**config.mk**
```make
export PLATFORM = ihp-sg13g2
export DESIGN_NAME = nibble_serial_adder_ctrl
export DESIGN_NICKNAME = d
export VERILOG_FILES = /design/src/rtl/nibble_serial_adder_ctrl_pkg.sv /design/src/rtl/nibble_serial_adder_ctrl_fa4.sv /design/src/rtl/nibble_serial_adder_ctrl.sv
export SDC_FILE = /design/constraint.sdc
export NUM_CORES = 1
export LEC_CHECK = 0
export BUFFER_PORTS_ARGS = -buffer_cell sg13g2_buf_2
export CAP_MARGIN = 20
export CORE_AREA = 18 18 119 122
export DETAILED_ROUTE_END_ITERATION = 6
export DIE_AREA = 0 0 137 140
export PLACE_DENSITY_LB_ADDON = 0.15
export RECOVER_POWER = 25
export REMOVE_ABC_BUFFERS = 1
export SETUP_SLACK_MARGIN = 0.4
export SYNTH_ARGS = -nofsm -noshare
export SYNTH_HDL_FRONTEND = slang
export SYNTH_SLANG_ARGS = --single-unit
```
**constraint.sdc**
```tcl
create_clock -name clk -period 1.7 [get_ports clk]
set_input_delay 0.17 -clock clk [delete_from_list [all_inputs] [get_ports clk]]
set_output_delay 0.17 -clock clk [all_outputs]
set_load 0.02 [all_outputs]
```
**src/rtl/nibble_serial_adder_ctrl_pkg.sv**
```systemverilog
// Shared definitions for the nibble-serial adder controller.
// Provides the FSM state encoding and the datapath nibble width.
package nibble_serial_adder_ctrl_pkg;

    localparam int NIB_W = 4;

    typedef enum logic [1:0] {
        ST_IDLE = 2'd0,
        ST_RUN  = 2'd1,
        ST_DONE = 2'd2
    } state_t;

endpackage

```
**src/rtl/nibble_serial_adder_ctrl_fa4.sv**
```systemverilog
// 4-bit ripple-carry adder built from a chain of 1-bit full adders.
// Ports: a, b (4-bit operands), cin (carry-in), sum (4-bit), cout.
module fa_4bit_using_fa_1bit (
    input  logic [3:0] a,
    input  logic [3:0] b,
    input  logic       cin,
    output logic [3:0] sum,
    output logic       cout
);

    logic [4:0] w_c;

    assign w_c[0] = cin;

    for (genvar i = 0; i < 4; i++) begin : g_fa
        assign sum[i]   = a[i] ^ b[i] ^ w_c[i];
        assign w_c[i+1] = (a[i] & b[i]) | (w_c[i] & (a[i] ^ b[i]));
    end

    assign cout = w_c[4];

endmodule

```
**src/rtl/nibble_serial_adder_ctrl.sv**
```systemverilog
// Wide adder that time-shares one 4-bit adder, one nibble per clock.
// Ports: clk, rst, start, a_in, b_in, cin_in -> busy, done, sum_out, cout_out.
module nibble_serial_adder_ctrl
    import nibble_serial_adder_ctrl_pkg::*;
#(
    parameter int NIBBLES = 4
) (
    input  logic                     clk,
    input  logic                     rst,
    input  logic                     start,
    input  logic [NIB_W*NIBBLES-1:0] a_in,
    input  logic [NIB_W*NIBBLES-1:0] b_in,
    input  logic                     cin_in,
    output logic                     busy,
    output logic                     done,
    output logic [NIB_W*NIBBLES-1:0] sum_out,
    output logic                     cout_out
);

    localparam int W  = NIB_W * NIBBLES;
    localparam int CW = $clog2(NIBBLES);
    localparam logic [CW-1:0] LAST = CW'(NIBBLES - 1);

    state_t            r_state;
    logic [W-1:0]      r_a_sh;
    logic [W-1:0]      r_b_sh;
    // Only the upper W-4 bits of the sum shifter are ever read back;
    // the newest nibble is merged combinationally.
    logic [W-NIB_W-1:0] r_sum_sh;
    logic [W-1:0]      r_sum;
    logic              r_carry;
    logic              r_cout;
    logic              r_busy;
    logic              r_done;
    logic [CW-1:0]     r_cnt;

    logic [NIB_W-1:0]  w_nib;
    logic              w_cout;
    logic [W-1:0]      w_sum_next;

    fa_4bit_using_fa_1bit u_fa (
        .a    (r_a_sh[NIB_W-1:0]),
        .b    (r_b_sh[NIB_W-1:0]),
        .cin  (r_carry),
        .sum  (w_nib),
        .cout (w_cout)
    );

    // New nibble enters from the MSB end so the LSB nibble lands at bit 0.
    assign w_sum_next = {w_nib, r_sum_sh};

    always_ff @(posedge clk or posedge rst) begin
        if (rst) begin
            r_state  <= ST_IDLE;
            r_a_sh   <= '0;
            r_b_sh   <= '0;
            r_sum_sh <= '0;
            r_sum    <= '0;
            r_carry  <= 1'b0;
            r_cout   <= 1'b0;
            r_busy   <= 1'b0;
            r_done   <= 1'b0;
            r_cnt    <= '0;
        end else begin
            unique case (r_state)
                ST_IDLE, ST_DONE: begin
                    r_done <= 1'b0;
                    if (start) begin
                        r_a_sh  <= a_in;
                        r_b_sh  <= b_in;
                        r_carry <= cin_in;
                        r_cnt   <= '0;
                        r_busy  <= 1'b1;
                        r_state <= ST_RUN;
                    end else begin
                        r_busy  <= 1'b0;
                        r_state <= ST_IDLE;
                    end
                end
                ST_RUN: begin
                    r_sum_sh <= w_sum_next[W-1:NIB_W];
                    r_carry  <= w_cout;
                    r_a_sh   <= r_a_sh >> NIB_W;
                    r_b_sh   <= r_b_sh >> NIB_W;
                    if (r_cnt == LAST) begin
                        r_sum   <= w_sum_next;
                        r_cout  <= w_cout;
                        r_busy  <= 1'b0;
                        r_done  <= 1'b1;
                        r_state <= ST_DONE;
                    end else begin
                        r_cnt <= r_cnt + 1'b1;
                    end
                end
                default: begin
                    r_busy  <= 1'b0;
                    r_done  <= 1'b0;
                    r_state <= ST_IDLE;
                end
            endcase
        end
    end

    assign busy     = r_busy;
    assign done     = r_done;
    assign sum_out  = r_sum;
    assign cout_out = r_cout;

endmodule

```
==> impl_metrics.env, run 1 <==
export IMPL_power_switching_share=0.247
export IMPL_max_cap_violations=0
export IMPL_worstPathMaxFanout=8
export IMPL_finalSetupViolCount=0
export IMPL_track_usage=0.0654
export IMPL_n_antenna_cell=0
export IMPL_area_delta_synth_final_pct=19.9
export IMPL_p_total_mw=6.46
export IMPL_finalWorstSetupSlack_ns=0.499
export IMPL_yosys_warnings=1
export IMPL_syn_inst=244
export IMPL_max_freq_mhz=833
export IMPL_core_sq_mm=0.0102
export IMPL_fanout_violations=1
export IMPL_drcViolationCount=0
export IMPL_gp_congestion=0.485
export IMPL_crit_slowest_cell="dfrbpq_1"
export IMPL_drt_initial_drc_count=104
export IMPL_worst_path_largest_cell_delay_ns=0.24
export IMPL_metal2_length_um=4890
export IMPL_p_int_mw=4.86
export IMPL_synth_area_sq_mm=0.00543
export IMPL_vias=1988
export IMPL_clkTransAtPathRegs_ns=0.03
export IMPL_worstPathArrival_ns=1.41
export IMPL_drt_wl_total_um=8540
export IMPL_clk_latency_ns=0.33
export IMPL_seq_area_frac_synth=0.595
export IMPL_fp_dieW_um=137
export IMPL_drive_above_1_share=0.229
export IMPL_path_cells="nor2b_2 > nand3_1 > buf_1 > and2_1 > or4_1"
export IMPL_p_leak_nw=277
export IMPL_fin_area_sq_mm=0.00651
export IMPL_seqPwrFrac=0.527
export IMPL_dp_slack_ns=0.412
export IMPL_finalNetCount=374
export IMPL_drt_pass1_iterations=4
export IMPL_slew_viol_final=0
export IMPL_grt_max_degree=17
export IMPL_p_switching_mw=1.60
export IMPL_cts_tree="built"
export IMPL_status="finished, violations left"
export IMPL_worstMarginPinSlew_ns=0.244
export IMPL_cts_root_buf="buf_4"
export IMPL_holdWs_ns=0.0274
export IMPL_synth_area_per_cell_sq_um=22.3
export IMPL_ios=55
export IMPL_cts_sinks=66
export IMPL_crit_path_start_kind="register"
export IMPL_dpl_hpwl_um=6300
export IMPL_io_buffers=54
export IMPL_power_density_mw_per_mm2=992
export IMPL_wl_metal4_um=134
export IMPL_netlist_top_cells_area="dfrbpq_1, mux2_1, o21ai_1"
export IMPL_required_ns=1.91
export IMPL_clockPowerShare=0.183
export IMPL_end_kind="register"
export IMPL_antenna_found_initial=0
export IMPL_layout_common_cells="dfrbpq_1, mux2_1, buf_2"
export IMPL_rsz0062_at_grt="no"
export IMPL_skew_ns=0.00345
export IMPL_start_util=0.531
export IMPL_drtAntennaViolNets=0
export IMPL_period_share=0.706
export IMPL_hold_viol=0
export IMPL_n_fill_cell=501
export IMPL_via_per_inst=5.68
export IMPL_violations="fanout limit"
export IMPL_seq_area_sq_mm=0.00323
export IMPL_synth_seq_cells=66
export IMPL_hp_class="input pin to register"
export IMPL_grt_pass1_vias=2122
export IMPL_synth_top_area_share=0.595
export IMPL_multiInputGateArea_sq_mm=0.00198
export IMPL_peakVddDrop_uv=4920
export IMPL_ys_flop_type="dfrbpq_1"
export IMPL_slew_headroom=0.903
export IMPL_fin_crit_ns=1.20
export IMPL_holdBufCountCts=0
export IMPL_grt_pass1_wl_um=13600
export IMPL_grt_remaining_overflow=0
export IMPL_post_route_util=0.636
export IMPL_placed_area_sq_mm=0.00601
export IMPL_wl_per_cell_um=24.4
export IMPL_placementRows=27
export IMPL_die_area_sq_mm=0.0192
export IMPL_criticalPathCategory="register to register"
export IMPL_cts_max_level=4
export IMPL_die_y_um=140
export IMPL_max_clock_path_buffers=2
export IMPL_n_tap_cell=0
export IMPL_cts_inserted_buffers=17
export IMPL_yosys_area_top_type="dfrbpq_1"
export IMPL_synthDistinctLibCells=28
export IMPL_pwr_share_comb=0.291
export IMPL_final_common_cell="dfrbpq_1"
export IMPL_wl_metal3_um=3520
[metal layers]
metal | vias to the layer above | share of wire | track usage
Metal1 | 1122 | - | -
Metal2 | 846 | 0.57 | 0.178
Metal3 | 20 | 0.41 | 0.0950
Metal4 | 0 | 0.016 | 0
Metal5 | - | 0 | 0
[power by group through the flow]
| stage | Combinational, mW | Sequential, mW | Clock, mW |
|---|---|---|---|
| after floorplan | 1.30 | 3.46 | 0 |
| after CTS | 1.87 | 3.41 | 1.21 |
| final | 1.88 | 3.40 | 1.18 |
| after global routing | 2.07 | 3.47 | 1.28 |
| after global placement | 1.82 | 3.41 | 0 |
| after detailed placement | 1.86 | 3.43 | 0 |
[kinds of logic (layout without fill, tap and decap cells)]
kind of cell,after synthesis,count (layout),synth area share
mux,59,59,0.197
xor+xnor,7,7,0.0187
compound gates,44,44,0.0801
simple gates,42,42,0.0685
buf+inv,26,132,0.0404
flops,66,66,0.595
[synth_stat cells, types with 2 or more instances]
master and number:
mux2_1 59, dfrbpq_1 66, a22oi_1 10, or4_1 2, nor4_1 4, o21ai_1 16, buf_2 5, buf_1 5
a221oi_1 2, inv_1 12, a21oi_1 14, and2_1 2, nor2b_1 6, a21o_1 2, buf_8 2, nand2_1 16
xor2_1 2, nor2_1 5, xnor2_1 5
[layout make-up]
type / instances / share of cell area
Inverter: 13 / 0.0117
Clock inverter: 14 / 0.0117
Timing Repair Buffer: 88 / 0.115
Multi-Input combinational cell: 152 / 0.305
Clock buffer: 17 / 0.0602
Sequential cell: 66 / 0.497
[worst max-delay path, delay by kind of cell (launching register included)]
family,cells,cell delay (ns)
buf+inv,1,0.18
flops,1,0.24
simple gates,4,0.66
[metrics by stage]
stage,setup TNS (ns),instances
after floorplan,-4.05,231
after global placement,0,314
after detailed placement,0,314
after CTS,0,345
after global routing,0,350
final,0,350
[state kept, by name, summed over array words and instances, names as in the netlist]
register and count:
cout_out 1, done 1, r_a_sh 16, r_b_sh 16, r_carry 1, r_cnt 2, r_state 1, r_sum_sh 12
sum_out 16
[what timing repair did]
item | in CTS | in global routing
setup buffers | 0 | 5
resized for setup | 0 | 2
setup endpoints to repair | 0 | 14
[path summary, 6_finish.rpt]
kind / startpoint / end / slack, ns / cells past startpoint
setup / recovery: r_state[0] / sum_out[15] / 0.50 / 5
hold / removal: b_in[14] / r_b_sh[14] / 0.03 / 3
setup reg to reg: r_state[0] / sum_out[15] / 0.50 / 5
hold reg to reg: r_a_sh[6] / r_a_sh[2] / 0.28 / 2
max in group asynchronous: rst / cout_out / 0.98 / 4
min in group asynchronous: rst / r_b_sh[12] / 0.21 / 2
Power figures use the tool's default switching activity.
==> inputs of run 2 (changes only) <==
Settings changed: ABC_AREA from default to 1, CORE_AREA 18 18 119 122 to 18 18 122 125, DIE_AREA 0 0 137 140 to 0 0 140 143.
Clock period 1.7 ns to 1 ns, I/O delays scaled along.
==> run 2 against run 1 <==
Against the previous run: clock skew decreased by 0.0011 ns; the flow still finishes with violations (fanout limit); sequential cell count stayed put; highest routed layer unchanged; core utilization grew 13 points; synthesized cell count up 23%; worst hold slack better by 0.071 ns; critical path type unchanged; die area increased by 4.4%; cell count up 38%; cell area grew 28%; via count rose by 29%; combinational power rose to 3.0 times the previous value; non-clock buffer count grew 79.
==> impl_metrics.env, run 2 <==
export IMPL_status="finished, violations left"
export IMPL_violations="fanout limit"
export IMPL_grt_pass1_vias=2663
export IMPL_core_sq_mm=0.0110
export IMPL_worstMarginPinSlew_ns=0.215
export IMPL_fp_dieW_um=140
export IMPL_fin_setup_tns_ns=0
export IMPL_io_buffers=54
export IMPL_max_clock_path_buffers=2
export IMPL_crit_path_start_kind="register"
export IMPL_worstPathMaxFanout=7
export IMPL_clkTransAtPathRegs_ns=0.03
export IMPL_seq_area_sq_mm=0.00328
export IMPL_clk_latency_ns=0.33
export IMPL_synthDistinctLibCells=21
export IMPL_finalNetCount=507
export IMPL_seq_area_frac_synth=0.616
export IMPL_fanout_violations=1
export IMPL_synthMuxAreaShare=0
export IMPL_path_cells="inv_4 > nor2_2 > inv_4 > nor2_2 > buf_8 > buf_16 > nor2_2 > a21oi_2"
export IMPL_drtAntennaViolNets=0
export IMPL_seqPwrFrac=0.433
export IMPL_yosys_warnings=1
export IMPL_hold_viol=0
export IMPL_layout_common_cells="inv_1, buf_8, buf_1"
export IMPL_synth_seq_cells=66
export IMPL_start_util=0.479
export IMPL_die_y_um=143
export IMPL_max_cap_violations=0
export IMPL_wl_metal3_um=4220
export IMPL_synthMostInstantiatedCell="dfrbpq_1"
export IMPL_cpMostUsedCell="nor2_2"
export IMPL_worstHoldStart="start"
export IMPL_crit_slowest_cell="dfrbpq_2"
export IMPL_cts_root_buf="buf_4"
export IMPL_wl_metal4_um=228
export IMPL_finalWorstSetupSlack_ns=0.0822
export IMPL_hp_class="input pin to register"
export IMPL_path_buf_inv=4
export IMPL_syn_inst=301
export IMPL_grt_remaining_overflow=0
export IMPL_required_ns=1.21
export IMPL_area_delta_synth_final_pct=59.3
export IMPL_crit_family="buffers and inverters"
export IMPL_cts_sinks=66
export IMPL_drcViolationCount=0
export IMPL_vias=2567
export IMPL_multiInputGateArea_sq_mm=0.00181
export IMPL_grt_max_degree=17
export IMPL_antenna_found_initial=0
export IMPL_pwr_share_comb=0.419
export IMPL_ys_flop_type="dfrbpq_1"
export IMPL_wl_per_cell_um=22.1
export IMPL_rsz0062_at_grt="yes"
export IMPL_yosys_area_top_type="dfrbpq_1"
export IMPL_worst_setup_path_startpoint="r_state[0]"
export IMPL_synth_xor_area_share=0.00829
export IMPL_drt_initial_drc_count=135
export IMPL_metal2_length_um=6250
export IMPL_clockPowerShare=0.148
export IMPL_post_route_util=0.762
export IMPL_power_density_mw_per_mm2=1630
export IMPL_skew_ns=0.00237
export IMPL_dpl_hpwl_um=6830
export IMPL_via_per_inst=5.31
export IMPL_drive_above_1_share=0.404
export IMPL_slew_viol_final=0
export IMPL_synth_area_sq_mm=0.00525
export IMPL_slew_headroom=0.914
export IMPL_peakVddDrop_uv=18200
export IMPL_cts_max_level=4
export IMPL_track_usage=0.0750
export IMPL_cts_inserted_buffers=17
export IMPL_finalSetupViolCount=0
export IMPL_drt_wl_total_um=10700
export IMPL_synth_common_cells="dfrbpq_1, inv_1, nand2_1, o21ai_1, nor3_1"
export IMPL_power_switching_share=0.276
export IMPL_worstPathArrival_ns=1.13
export IMPL_grt_pass1_wl_um=16500
export IMPL_synth_comb_area_leader="compound AO/OA/AOI/OAI gates"
export IMPL_p_int_mw=9.87
export IMPL_cts_tree="built"
export IMPL_final_cells=483
export IMPL_place_inst=385
export IMPL_end_kind="register"
export IMPL_final_common_cell="inv_1"
export IMPL_max_freq_mhz=1090
export IMPL_criticalPathCategory="register to register"
export IMPL_n_antenna_cell=0
export IMPL_gp_congestion=0.494
export IMPL_r2r_start="r_state[0]"
export IMPL_ios=55
export IMPL_worst_path_largest_cell_delay_ns=0.20
export IMPL_synth_area_per_cell_sq_um=17.5
export IMPL_p_switching_mw=3.76
export IMPL_n_fill_cell=437
export IMPL_netlist_top_cells_area="dfrbpq_1, a221oi_1, nand2_1"
export IMPL_dp_slack_ns=-0.0660
export IMPL_period_share=0.918
export IMPL_n_tap_cell=0
export IMPL_drt_pass1_iterations=4
export IMPL_p_leak_nw=255
export IMPL_die_area_sq_mm=0.0200
export IMPL_synth_compound_area_frac=0.143
export IMPL_placementRows=28
export IMPL_fin_crit_ns=0.918
export IMPL_synthSimpleGateAreaFrac=0.140
export IMPL_synth_top_area_share=0.616
-- run 2: worst paths after layout --
path	endpoint	slack, ns	depth (start not counted)
max reg2reg	sum_out[9]	0.08	8
max	sum_out[9]	0.08	8
min in group asynchronous	sum_out[8]	0.14	2
min	r_b_sh[12]	0.1	4
max in group asynchronous	r_b_sh[12]	0.23	5
min reg2reg	r_cnt[1]	0.29	2
-- run 2: cells by family after synthesis --
family / after synthesis
AO/OA/AOI/OAI: 69
XOR/XNOR: 3
buffers and inverters: 72
flip-flops: 66
AND/OR/NAND/NOR: 91
-- run 2: final cells by class --
| cell class | count | share of cell area |
|---|---|---|
| Inverter | 56 | 0.0393 |
| Clock buffer | 17 | 0.0468 |
| Multi-Input combinational cell | 163 | 0.217 |
| Timing Repair Buffer | 167 | 0.296 |
| Clock inverter | 14 | 0.00911 |
| Sequential cell | 66 | 0.392 |
-- run 2: timing repair --
action                                  in CTS  in global routing
gates resized for setup                    113                 49
pin swaps                                    9                  7
setup buffers                               28                  6
endpoints found under the setup margin     127                 85
endpoints found under the hold margin       33                  0
hold buffers                                33                  0
-- run 2: through the flow --
step                cell area, sq um  hold WS [ns]  power [mW]
floorplan                       5080         0.210        7.73
global placement                6070         0.272        9.00
detailed placement              6080         0.277        9.07
CTS                             8050        0.0381        12.9
global route                    8370        0.0854        14.3
finish                          8370        0.0988        13.6
-- run 2: layer usage --
metal,share of wire,global-route usage,up-vias
Metal2,0.58,0.208,1119
Metal3,0.39,0.106,38
Metal5,0,0,-
Metal1,-,-,1410
Metal4,0.021,0,0
-- run 2: worst reg2reg max path: stages (launching register included) --
cell	delay [ns]
dfrbpq_2	0.20
inv_4	0.03
nor2_2	0.13
inv_4	0.06
nor2_2	0.07
buf_8	0.13
buf_16	0.09
nor2_2	0.03
a21oi_2	0.06
-- run 2: power by group through the flow --
| stage | registers (mW) | clock network (mW) | logic [mW] |
|---|---|---|---|
| finish | 5.90 | 2.02 | 5.71 |
| global route | 5.99 | 2.19 | 6.16 |
| CTS | 5.86 | 2.06 | 5.01 |
| detailed placement | 5.76 | 0 | 3.31 |
| global placement | 5.74 | 0 | 3.26 |
| floorplan | 5.89 | 0 | 1.84 |
==> inputs of run 3 (changes only) <==
Settings changed: ABC_AREA 1 to default, CORE_AREA 18 18 122 125 to 25 25 131 134, DIE_AREA 0 0 140 143 to 0 0 156 159.
==> run 3 against run 2 <==
Against the previous run: the run ends with fanout limit, setup timing unresolved; fmax decreased by 15%; clock power about the same; setup slack got worse by 0.16 ns; register-to-register slack got worse by 0.16 ns; clock skew increased by 0.0022 ns; combinational power up 6.7%; largest cell class unchanged; highest routed layer unchanged.
==> impl_metrics.env, run 3 (synthesis results as in run 1) <==
export IMPL_status="finished, violations left"
export IMPL_violations="fanout limit, setup timing"
export IMPL_post_route_util=0.768
export IMPL_fin_area_sq_mm=0.00855
export IMPL_end_kind="register"
export IMPL_p_leak_nw=267
export IMPL_max_clock_path_buffers=2
export IMPL_slew_headroom=0.909
export IMPL_vias=2400
export IMPL_drt_initial_drc_count=130
export IMPL_crit_family="compound AO/OA/AOI/OAI gates"
export IMPL_worstHoldStart="a_in[4]"
export IMPL_gp_congestion=0.497
export IMPL_area_delta_synth_final_pct=57.4
export IMPL_crit_path_start_kind="register"
export IMPL_max_cap_violations=0
export IMPL_clkTransAtPathRegs_ns=0.04
export IMPL_hp_class="input pin to register"
export IMPL_drt_wl_total_um=11000
export IMPL_cts_root_buf="buf_4"
export IMPL_cts_tree="built"
export IMPL_track_usage=0.0597
export IMPL_crit_slowest_cell="or4_1"
export IMPL_antenna_found_initial=0
export IMPL_clk_latency_ns=0.33
export IMPL_n_antenna_cell=0
export IMPL_cts_max_level=4
export IMPL_criticalPathCategory="register to register"
export IMPL_period_share=1.08
export IMPL_path_buf_inv=2
export IMPL_core_sq_mm=0.0111
export IMPL_drive_above_1_share=0.383
export IMPL_drt_pass1_iterations=4
export IMPL_grt_max_degree=17
export IMPL_worst_path_largest_cell_delay_ns=0.21
export IMPL_max_freq_mhz=929
export IMPL_ios=55
export IMPL_n_fill_cell=398
export IMPL_slew_viol_final=0
export IMPL_final_common_cell="mux2_1"
export IMPL_worstPathArrival_ns=1.29
export IMPL_placed_area_sq_mm=0.00634
export IMPL_die_area_sq_mm=0.0248
export IMPL_via_per_inst=5.57
export IMPL_grt_pass1_wl_um=16500
export IMPL_drcViolationCount=0
export IMPL_required_ns=1.21
export IMPL_finalWorstSetupSlack_ns=-0.0769
export IMPL_peakVddDrop_uv=21700
export IMPL_wl_per_cell_um=25.4
export IMPL_finalSetupViolCount=7
export IMPL_reg2reg_slack_ns=-0.08
export IMPL_placementRows=28
export IMPL_hold_viol=0
export IMPL_dpl_hpwl_um=7130
export IMPL_fp_dieW_um=156
export IMPL_fin_crit_ns=1.08
export IMPL_path_cells="buf_2 > a22oi_1 > buf_2 > a21o_1 > a221oi_1 > or4_1"
export IMPL_worstHoldPathCells=3
export IMPL_start_util=0.488
export IMPL_path_depth=6
export IMPL_n_tap_cell=0
export IMPL_die_y_um=159
export IMPL_rr_worst_depth=6
export IMPL_rsz0062_at_grt="yes"
export IMPL_grt_remaining_overflow=0
export IMPL_power_density_mw_per_mm2=1640
export IMPL_r2r_start="r_b_sh[0]"
export IMPL_finalNetCount=455
export IMPL_hold_end="r_a_sh[4]"
export IMPL_skew_ns=0.00457
export IMPL_grt_pass1_vias=2526
export IMPL_fanout_violations=1
export IMPL_worstMarginPinSlew_ns=0.227
export IMPL_cpMostUsedCell="buf_2"
export IMPL_worstPathMaxFanout=3
export IMPL_p_total_mw=14.0
export IMPL_worstReg2RegEnd="r_sum_sh[11]"
export IMPL_cts_sinks=66
export IMPL_drtAntennaViolNets=0
export IMPL_cts_inserted_buffers=17
export IMPL_layout_common_cells="mux2_1, buf_8, buf_1"
export IMPL_io_buffers=54
## run 3: power breakdown
group          switching, mW  internal, mW  total [mW]
sequential             0.555          5.35        5.90
combinational           2.07          4.02        6.09
clock                  0.786          1.25        2.03
total                   3.41          10.6        14.0
## run 3: final cells by class
class                   count  area (sq um)  area share
clock inverters            14          76.2     0.00891
multi-input cells         152          2080       0.244
flip-flops and latches     66          3270       0.383
repair buffers            169          2640       0.309
clock buffers              17           392      0.0458
inverters                  13          83.5     0.00976
## run 3: how the worst max path moves through the flow
| stage | startpoint | end |
|---|---|---|
| after floorplan | r_state[0] | r_a_sh[0] |
| after CTS | r_b_sh[0] | r_sum_sh[11] |
| after global routing | r_b_sh[0] | sum_out[13] |
| final | r_b_sh[0] | r_sum_sh[11] |
| after global placement | r_state[0] | r_sum_sh[6] |
| after detailed placement | r_b_sh[0] | r_sum_sh[11] |
## run 3: worst min-delay path: cells and delay by family
family	cells	cell delay, ns
buffers and inverters	1	0.05
multiplexers	2	0.16
## run 3: metal layers
metal	track usage	wire length, um	vias up
Metal1	-	-	1278
Metal5	0	0	-
Metal2	0.155	6320	1071
Metal4	0	247	0
Metal3	0.0903	4380	51
## run 3: timing repair
| item | in CTS | in global routing |
|---|---|---|
| endpoints found under the hold margin | 14 | 0 |
| setup buffers | 29 | 18 |
| endpoints found under the setup margin | 85 | 85 |
| resized for setup | 83 | 59 |
| pin swaps | 14 | 20 |
| hold buffers | 14 | 0 |
## run 3: metrics by stage
step	hold WS, ns	setup WS [ns]	instances	TNS (ns)
final	0.0421	-0.0769	431	-0.244
after floorplan	0.225	-0.846	231	-70.15
after global routing	0.0257	-0.109	431	-0.722
after detailed placement	0.280	0.0187	339	0
after global placement	0.271	0.0452	339	0
after CTS	0.0309	0.0121	413	0
